[config.mk]
export PLATFORM = ihp-sg13g2
export DESIGN_NAME = pipe_stage_skid_flat
export DESIGN_NICKNAME = d
export VERILOG_FILES = /design/src/rtl/pipe_pkg.sv /design/src/rtl/pipe_stage_skid_if.sv /design/src/rtl/pipe_data_reg.sv /design/src/rtl/pipe_stage_skid.sv /design/src/flat_wrapper.sv
export SDC_FILE = /design/constraint.sdc
export NUM_CORES = 1
export LEC_CHECK = 0
export BUFFER_PORTS_ARGS = -buffer_cell sg13g2_buf_2
export CAP_MARGIN = 15
export CELL_PAD_IN_SITES_DETAIL_PLACEMENT = 0
export CELL_PAD_IN_SITES_GLOBAL_PLACEMENT = 2
export CORE_MARGIN = 20
export CORE_UTILIZATION = 33
export DETAILED_ROUTE_END_ITERATION = 10
export GPL_TIMING_DRIVEN = 0
export PLACE_DENSITY_LB_ADDON = 0.1
export SLEW_MARGIN = 20
export SYNTH_ARGS = -nofsm -noshare
export SYNTH_HDL_FRONTEND = slang
export SYNTH_SLANG_ARGS = --single-unit
[constraint.sdc]
create_clock -name clk -period 1.2 [get_ports clk]
set_input_delay 0.12 -clock clk [delete_from_list [all_inputs] [get_ports clk]]
set_output_delay 0.12 -clock clk [all_outputs]
set_load 0.03 [all_outputs]
[src/rtl/pipe_pkg.sv]
// Shared types and constants for the pipe_stage_skid pipeline register.
package pipe_pkg;

    typedef enum logic [1:0] {
        ST_EMPTY = 2'd0,
        ST_FULL  = 2'd1,
        ST_SKID  = 2'd2
    } pipe_state_t;

    localparam int MEMWB_W    = 97;
    localparam int PIPE_CNT_W = 2;

    function automatic logic [PIPE_CNT_W-1:0] state_count(pipe_state_t s);
        case (s)
            ST_FULL: return PIPE_CNT_W'(1);
            ST_SKID: return PIPE_CNT_W'(2);
            default: return PIPE_CNT_W'(0);
        endcase
    endfunction

endpackage

[src/rtl/pipe_stage_skid_if.sv]
// Upstream and downstream valid/ready handshake of one pipeline stage.
// master = surrounding pipeline (producer + consumer), slave = the stage.
interface pipe_stage_skid_if #(parameter int DATA_W = pipe_pkg::MEMWB_W);

    logic              in_valid;
    logic              in_ready;
    logic [DATA_W-1:0] in_data;
    logic              out_valid;
    logic              out_ready;
    logic [DATA_W-1:0] out_data;

    modport master (
        output in_valid, in_data, out_ready,
        input  in_ready, out_valid, out_data
    );

    modport slave (
        input  in_valid, in_data, out_ready,
        output in_ready, out_valid, out_data
    );

endinterface

[src/rtl/pipe_data_reg.sv]
// Payload register with load enable and synchronous clear (clear wins).
// One-cycle load latency; no handshake of its own.
module pipe_data_reg #(
    parameter int DATA_W = pipe_pkg::MEMWB_W
) (
    input  logic              clk,
    input  logic              clr,
    input  logic              ld,
    input  logic [DATA_W-1:0] d,
    output logic [DATA_W-1:0] q
);

    always_ff @(posedge clk) begin
        if (clr) begin
            q <= '0;
        end else if (ld) begin
            q <= d;
        end
    end

endmodule

[src/rtl/pipe_stage_skid.sv]
// Pipeline stage register, one-cycle latency, full throughput under out_ready=1.
// SKID=1: two entries, in_ready from a flop; SKID=0: one entry, in_ready = ~out_valid | out_ready.
module pipe_stage_skid
    import pipe_pkg::*;
#(
    parameter int DATA_W = MEMWB_W,
    parameter int SKID   = 1
) (
    input  logic                  clk,
    input  logic                  reset,
    input  logic                  flush,
    pipe_stage_skid_if.slave      bus,
    output logic [PIPE_CNT_W-1:0] count
);

    pipe_state_t           state, state_nxt;
    logic                  in_xfer, out_xfer;
    logic                  main_ld, main_from_skid;
    logic                  out_valid_q;
    logic [PIPE_CNT_W-1:0] count_q;
    logic [DATA_W-1:0]     main_q, main_d, skid_q;

    assign in_xfer  = bus.in_valid & bus.in_ready;
    assign out_xfer = out_valid_q & bus.out_ready;

    always_comb begin
        state_nxt      = state;
        main_ld        = 1'b0;
        main_from_skid = 1'b0;
        case (state)
            ST_EMPTY: begin
                if (in_xfer) begin
                    state_nxt = ST_FULL;
                    main_ld   = 1'b1;
                end
            end
            ST_FULL: begin
                if (in_xfer && out_xfer) begin
                    main_ld = 1'b1;
                end else if (in_xfer) begin
                    state_nxt = ST_SKID;
                end else if (out_xfer) begin
                    state_nxt = ST_EMPTY;
                end
            end
            ST_SKID: begin
                if (out_xfer) begin
                    state_nxt      = ST_FULL;
                    main_ld        = 1'b1;
                    main_from_skid = 1'b1;
                end
            end
            default: state_nxt = ST_EMPTY;
        endcase
        // Flush drops whatever would have been loaded this edge.
        if (flush) begin
            state_nxt      = ST_EMPTY;
            main_ld        = 1'b0;
            main_from_skid = 1'b0;
        end
    end

    always_ff @(posedge clk) begin
        if (reset) begin
            state       <= ST_EMPTY;
            out_valid_q <= 1'b0;
            count_q     <= '0;
        end else begin
            state       <= state_nxt;
            out_valid_q <= (state_nxt != ST_EMPTY);
            count_q     <= state_count(state_nxt);
        end
    end

    assign main_d = main_from_skid ? skid_q : bus.in_data;

    pipe_data_reg #(.DATA_W(DATA_W)) u_main (
        .clk (clk),
        .clr (reset),
        .ld  (main_ld),
        .d   (main_d),
        .q   (main_q)
    );

    generate
        if (SKID != 0) begin : g_skid
            logic in_ready_q;
            logic skid_ld;

            // Only a FULL-state accept with no departure parks data in the skid slot.
            assign skid_ld = (state == ST_FULL) & in_xfer & ~out_xfer & ~flush;

            pipe_data_reg #(.DATA_W(DATA_W)) u_skid (
                .clk (clk),
                .clr (reset),
                .ld  (skid_ld),
                .d   (bus.in_data),
                .q   (skid_q)
            );

            always_ff @(posedge clk) begin
                if (reset) begin
                    in_ready_q <= 1'b1;
                end else begin
                    in_ready_q <= (state_nxt != ST_SKID);
                end
            end

            assign bus.in_ready = in_ready_q;
        end else begin : g_noskid
            assign skid_q       = '0;
            assign bus.in_ready = ~out_valid_q | bus.out_ready;
        end
    endgenerate

    assign bus.out_valid = out_valid_q;
    assign bus.out_data  = main_q;
    assign count         = count_q;

endmodule

[src/flat_wrapper.sv]
// flat-port wrapper written by rule: the top's interface ports become plain ports
module pipe_stage_skid_flat import pipe_pkg::*;
#(
    parameter int DATA_W = MEMWB_W,
    parameter int SKID   = 1
)
  (clk, reset, flush, count, bus_in_valid, bus_in_data, bus_out_ready, bus_in_ready, bus_out_valid, bus_out_data);
  pipe_stage_skid_if #(.DATA_W(DATA_W)) bus_i ();
  input  logic clk;
  input  logic reset;
  input  logic flush;
  output logic [PIPE_CNT_W-1:0] count;
  input wire logic [$bits(bus_i.in_valid)-1:0] bus_in_valid;
  input wire logic [$bits(bus_i.in_data)-1:0] bus_in_data;
  input wire logic [$bits(bus_i.out_ready)-1:0] bus_out_ready;
  output wire logic [$bits(bus_i.in_ready)-1:0] bus_in_ready;
  output wire logic [$bits(bus_i.out_valid)-1:0] bus_out_valid;
  output wire logic [$bits(bus_i.out_data)-1:0] bus_out_data;
  assign bus_i.in_valid = bus_in_valid;
  assign bus_i.in_data = bus_in_data;
  assign bus_i.out_ready = bus_out_ready;
  assign bus_in_ready = bus_i.in_ready;
  assign bus_out_valid = bus_i.out_valid;
  assign bus_out_data = bus_i.out_data;
  pipe_stage_skid #(.DATA_W(DATA_W), .SKID(SKID)) u_core (.clk(clk), .reset(reset), .flush(flush), .bus(bus_i), .count(count));
endmodule
==> results.md, run 1 <==
- Status: finished, violations left
- Failing checks: fanout limit, setup timing
- Synth Flop Type: dfrbpq_1
- WP data required: 1.43 ns
- 1st-iter DRT viols: 310
- Pin count of the biggest net entering global routing: 17
- Fin. Hold Viols: 0
- Clock Latency Late Sink: 0.38 ns
- Period utilization: 114%
- Hold Startpoint: reset
- GRT Residual Overflow: 0
- Final Cell Area: 29400 sq um
- Total of warnings raised by yosys: 1
- Die height: 276 um
- Port Buffer Count: 200
- ANT cells: 0
- Cell accounting for the most synthesized area: dfrbpq_1
- Routed WL: 47900 um
- Class of the worst hold path: input pin to flip-flop
- Vias per cell: 5.02
- P_leak: 1.80 uW
- I/O pin count: 203
- CP Max Fanout: 8
- FF-to-FF setup slack: -0.17 ns
- Skew final: 0.00730 ns
- RSZ-0062 raised after global routing: true
- Fillers: 3040
- FMAX: 729 MHz
- Final Worst Setup Slack: -0.172 ns
- P&R area growth vs syn: 60.6%
- CP Class: flip-flop to flip-flop
- Pins over their slew limit: 0
- Syn_area_per_cell: 16.7 sq um
- Startpoint types: flip-flop
- Max-fanout violation count: 1
- Reg-to-Reg Start: u_core.state[1]
- Reg clk slew, reported paths: 0.03 ns
- H-tree depth: 5
- Hold endpoint: u_core.state[0]
- Vias in the first global route: 9808
- Final-report setup violation count: 97
- Top cells by count, synth: 200 x dfrbpq_1, 196 x inv_1, 195 x nand2_1
- Multiplexer share of the synthesized area: 9.60%
- Worst Tran Pin Value: 0.352 ns
- Post-synthesis compound-gate area fraction: 12.9%
- Starting Density: 33.8%
- Vias: 8979
- Worst Setup End Kind: flip-flop
- Routed WL per cell: 26.8 um
- Worst hold stages: 3
- Peak VDD IR: 6900 uV
- Part of the Yosys area used for sequential elements: 53.5%
- Placed Area: 22200 sq um
- Maximum clock path buffer count: 3
- Tap Cells: 0
- Die footprint: 76000 sq um
- Non-filler cells, final: 1789
- Largest family of logic cells by synthesized area: compound AO/OA/AOI/OAI gates
- NumNets Final: 1885
- GRT Total Usage: 8.14%
- PD cells: 593 nW/um^2
- Global-route wire length before repair: 70900 um
- Core area: 54200 sq um
- Area contributors post-synth: dfrbpq_1 53%, mux2_1 9.6%, nand2_1 7.7%
- Hpwl dp: 35100 um
- Yosys top cell area share: 53.5%
- Final ANT Viol Nets: 0
- Root Buffer: buf_8
- Syn Inst Count: 1099
- Reg2reg path depth: 10
- Routability cong.: 0.516
- Rows: 61
- Layout cell share with drive strength beyond 1: 28.8%
- Simple-gate share of the synthesized area: 12.6%
- Antenna violations before repair: 0
- RR Endpoint: u_core.u_main.q[62]
- Count leader, synth: dfrbpq_1
- Die X: 276 um
- XOR/XNOR Fraction of Synth Area: 0%
- CTS Buf Count: 49
- #FFs+latches synth: 200
- Distinct cell type count after synthesis: 24
- Post-route DRC: 0
- Pre-antenna DRT Iters: 4
- Max-Cap Viols: 0
- CTS tree: built
- Slew margin rel.: 86.0%
- Sink Count: 200
- Worst hold margin: 0.0615 ns
- Post-Place Cells: 1580
- Arrival time worst endpoint: 1.60 ns
- Min cycle time layout: 1.37 ns
- Synthesized cell area: 18300 sq um
-- worst max-delay path by stage --
stage	slack (ns)	from	to
floorplan	-0.007	u_core.bus.out_valid	u_core.u_main.q[67]
global placement	-0.25	bus_out_ready	u_core.g_skid.u_skid.q[89]
detailed placement	-0.96	bus_out_ready	u_core.u_main.q[57]
CTS	-0.20	u_core.bus.out_valid	u_core.u_main.q[61]
global route	-0.27	u_core.state[1]	u_core.u_main.q[49]
finish	-0.17	u_core.state[1]	u_core.u_main.q[62]
-- per-stage QoR --
stage	util [%]	TNS (ns)	worst slack, ns	power (uW)
after detailed placement	41.0	-90.11	-0.960	10900
final	54.3	-10.47	-0.172	17500
after global routing	54.3	-21.50	-0.266	18100
after CTS	50.6	-13.36	-0.200	17500
after global placement	39.9	-30.07	-0.249	10800
after floorplan	-	-0.193	-0.00665	10300
-- report_power, final --
group | switching (uW) | internal, uW
clock network | 2140 | 3980
registers | 97.1 | 9380
logic | 925 | 946
total | 3160 | 14300
-- routing by layer --
| metal | vias up | routed length, um | GRT usage, % |
|---|---|---|---|
| Metal5 | - | 0 | 0 |
| Metal4 | 0 | 221 | 0.0675 |
| Metal3 | 52 | 21900 | 13.8 |
| Metal2 | 4000 | 25700 | 19.3 |
| Metal1 | 4927 | - | - |
-- worst max-delay path, stage by stage (launching register included) --
cell and delay (ns):
dfrbpq_2 0.20, nand3b_1 0.12, buf_1 0.10, a21o_1 0.15, or2_1 0.13, buf_8 0.10
buf_16 0.08, buf_16 0.08, buf_16 0.07, buf_16 0.07, a221oi_1 0.13
-- layout by cell type, fill, tap and decap left out, types with 3 or more instances in the layout --
cell type,synthesis,layout
inv_1,196,204
a221oi_1,97,97
buf_8,10,106
buf_16,1,77
tiehi,1,200
or2_1,3,3
dlygate4sd3_1,0,98
nand2_2,0,59
mux2_1,97,97
nand2_1,195,136
buf_4,12,10
a21oi_1,101,63
a21oi_2,0,38
dfrbpq_1,200,198
nor2_1,99,97
buf_1,36,67
buf_2,34,218
-- sequential cells by signal (all words and copies together) (netlist names) --
signal / cells
u_core.g_skid.u_skid.q: 97
u_core.u_main.q: 97
u_core.count: 2
u_core.state: 2
u_core.bus.in_ready: 1
u_core.bus.out_valid: 1
-- logic make-up after synthesis --
kind of cell / count (synthesis)
AOI/OAI and AO/OA: 202
and+or+nand+nor: 310
other: 1
buffers and inverters: 289
muxes: 97
DFF: 200
-- timing repair --
item,in CTS,in global routing
hold buffers,98,0
resized for setup,235,226
pin swaps,53,117
setup endpoints to repair,194,176
hold endpoints to repair,135,0
setup buffers,46,18
-- final cells by class --
cell class | instances | area, sq um | share of cell area (%)
multi-input combinational | 609 | 6870 | 23.3
sequential | 200 | 9800 | 33.3
timing repair buffer | 440 | 6700 | 22.7
clock inverter | 8 | 43.5 | 0.148
buffer | 87 | 2000 | 6.80
inverter | 196 | 1070 | 3.62
tie | 200 | 1450 | 4.93
clock buffer | 49 | 1500 | 5.11
Power figures use the tool's default switching activity.
==> inputs of run 2 (changes only) <==
GPL_TIMING_DRIVEN = not set   (was 0)
==> run 2 against run 1 <==
Compared with the run above:
- the run still ends with fanout limit, setup timing unresolved
- critical path type unchanged
- critical endpoint is now u_core.u_main.q[77]
- highest routed layer unchanged
- global-route usage fell by 0.62 points
- critical path depth fell by 2
- cell count fell by 0.84%
==> results.md, run 2 (synthesis gave the netlist of run 1 again) <==
- Status: finished, violations left
- Failing checks: fanout limit, setup timing
- Arrival time worst endpoint: 1.49 ns
- Peak VDD IR: 9400 uV
- Max-Cap Viols: 0
- Skew final: 0.00596 ns
- GRT Residual Overflow: 0
- GRT Total Usage: 7.51%
- P_leak: 1.87 uW
- Routability cong.: 0.530
- Global-route wire length before repair: 67000 um
- Pin count of the biggest net entering global routing: 17
- Die height: 276 um
- FMAX: 793 MHz
- Post-Place Cells: 1591
- WP data required: 1.43 ns
- ANT cells: 0
- Setup TNS Final: -1.89 ns
- Pre-antenna DRT Iters: 4
- Post-route DRC: 0
- Port Buffer Count: 202
- Root Buffer: buf_8
- Layout cell share with drive strength beyond 1: 22.2%
- Fillers: 3198
- Tap Cells: 0
- I/O pin count: 203
- NumNets Final: 1870
- Most common cell after layout, fill and taps aside: buf_2
- Die footprint: 76000 sq um
- Biggest regs: u_core.g_skid.u_skid.q (97), u_core.u_main.q (97)
- Fin. Hold Viols: 0
- Startpoint types: flip-flop
- Sink Count: 200
- Antenna violations before repair: 0
- CTS Buf Count: 49
- CP Class: flip-flop to flip-flop
- Routed WL per cell: 24.6 um
- 1st-iter DRT viols: 271
- Period utilization: 105%
- Max-fanout violation count: 1
- Die X: 276 um
- PD cells: 628 nW/um^2
- Vias per cell: 4.91
- Vias in the first global route: 9644
- Starting Density: 33.8%
- Reg clk slew, reported paths: 0.03 ns
- FF-to-FF setup slack: -0.06 ns
- Vias: 8709
- Commonest cells after routing, fill and taps aside: 225 x buf_2, 204 x inv_1, 200 x tiehi
- Slew margin rel.: 88.8%
- Final Worst Setup Slack: -0.0613 ns
- Min cycle time layout: 1.26 ns
- Final ANT Viol Nets: 0
- Routed WL: 43700 um
- Rows: 61
- Worst Setup End Kind: flip-flop
- Final-report setup violation count: 84
- Clock Latency Late Sink: 0.38 ns
- Worst Tran Pin Value: 0.281 ns
- P&R area growth vs syn: 50.0%
- Class of the worst hold path: input pin to flip-flop
- Core area: 54200 sq um
- Pins over their slew limit: 0
- Maximum clock path buffer count: 3
- RSZ-0062 raised after global routing: true
- Non-filler cells, final: 1774
- H-tree depth: 5
- Hpwl dp: 33300 um
- CTS tree: built
- CP Max Fanout: 8
-- run 2: critical path: stages, from the launching register on --
cell      delay [ns]
dfrbpq_1        0.17
nand2b_2        0.10
buf_2           0.08
nor3_2          0.14
buf_8           0.13
buf_16          0.08
buf_8           0.08
mux2_1          0.16
a221oi_1        0.15
-- run 2: final timing paths --
| path | to | cells after the start | start |
|---|---|---|---|
| worst max-delay path | u_core.u_main.q[77] | 8 | u_core.state[0] |
| worst min-delay path | u_core.state[0] | 4 | flush |
| worst max register to register | u_core.u_main.q[77] | 8 | u_core.state[0] |
| worst min register to register | u_core.g_skid.u_skid.q[14] | 2 | u_core.g_skid.u_skid.q[14] |
-- run 2: metal layers --
| metal | global-route usage (%) | wire [um] | vias up |
|---|---|---|---|
| Metal1 | - | - | 4905 |
| Metal2 | 18.0 | 23700 | 3778 |
| Metal3 | 12.6 | 19900 | 26 |
| Metal4 | 0 | 110 | 0 |
| Metal5 | 0 | 0 | - |
-- run 2: what timing repair did --
| item | 4_1_cts | 5_1_grt |
|---|---|---|
| hold buffers | 97 | 0 |
| pin swaps | 7 | 97 |
| hold endpoints to repair | 113 | 0 |
| setup buffers | 14 | 19 |
| endpoints found under the setup margin | 191 | 195 |
| gates resized for setup | 26 | 91 |
-- run 2: metrics by stage --
stage               instance area [sq um]  total power (uW)  hold slack [ns]  worst slack (ns)  utilization [%]
finish                              27500             17300            0.126           -0.0613             50.7
global route                        27500             17900            0.122            -0.130             50.7
CTS                                 26400             17400           0.0868           -0.0199             48.6
detailed placement                  23000             11000            0.288           -0.0980             42.3
global placement                    23000             11000            0.283            -0.105             42.3
floorplan                           19800             10300            0.226          -0.00665                -
-- run 2: area by class of cell --
class | instances | area, sq um | area share [%]
multi-input cells | 609 | 6480 | 23.6
repair buffers | 512 | 7140 | 26.0
flip-flops and latches | 200 | 9800 | 35.7
inverters | 196 | 1070 | 3.88
clock inverters | 8 | 43.5 | 0.158
clock buffers | 49 | 1500 | 5.47
tie cells | 200 | 1450 | 5.28
-- run 2: power breakdown --
group	switching (uW)	internal, uW	total, uW
logic	855	801	1660
registers	97.6	9380	9480
clock network	2140	3980	6120
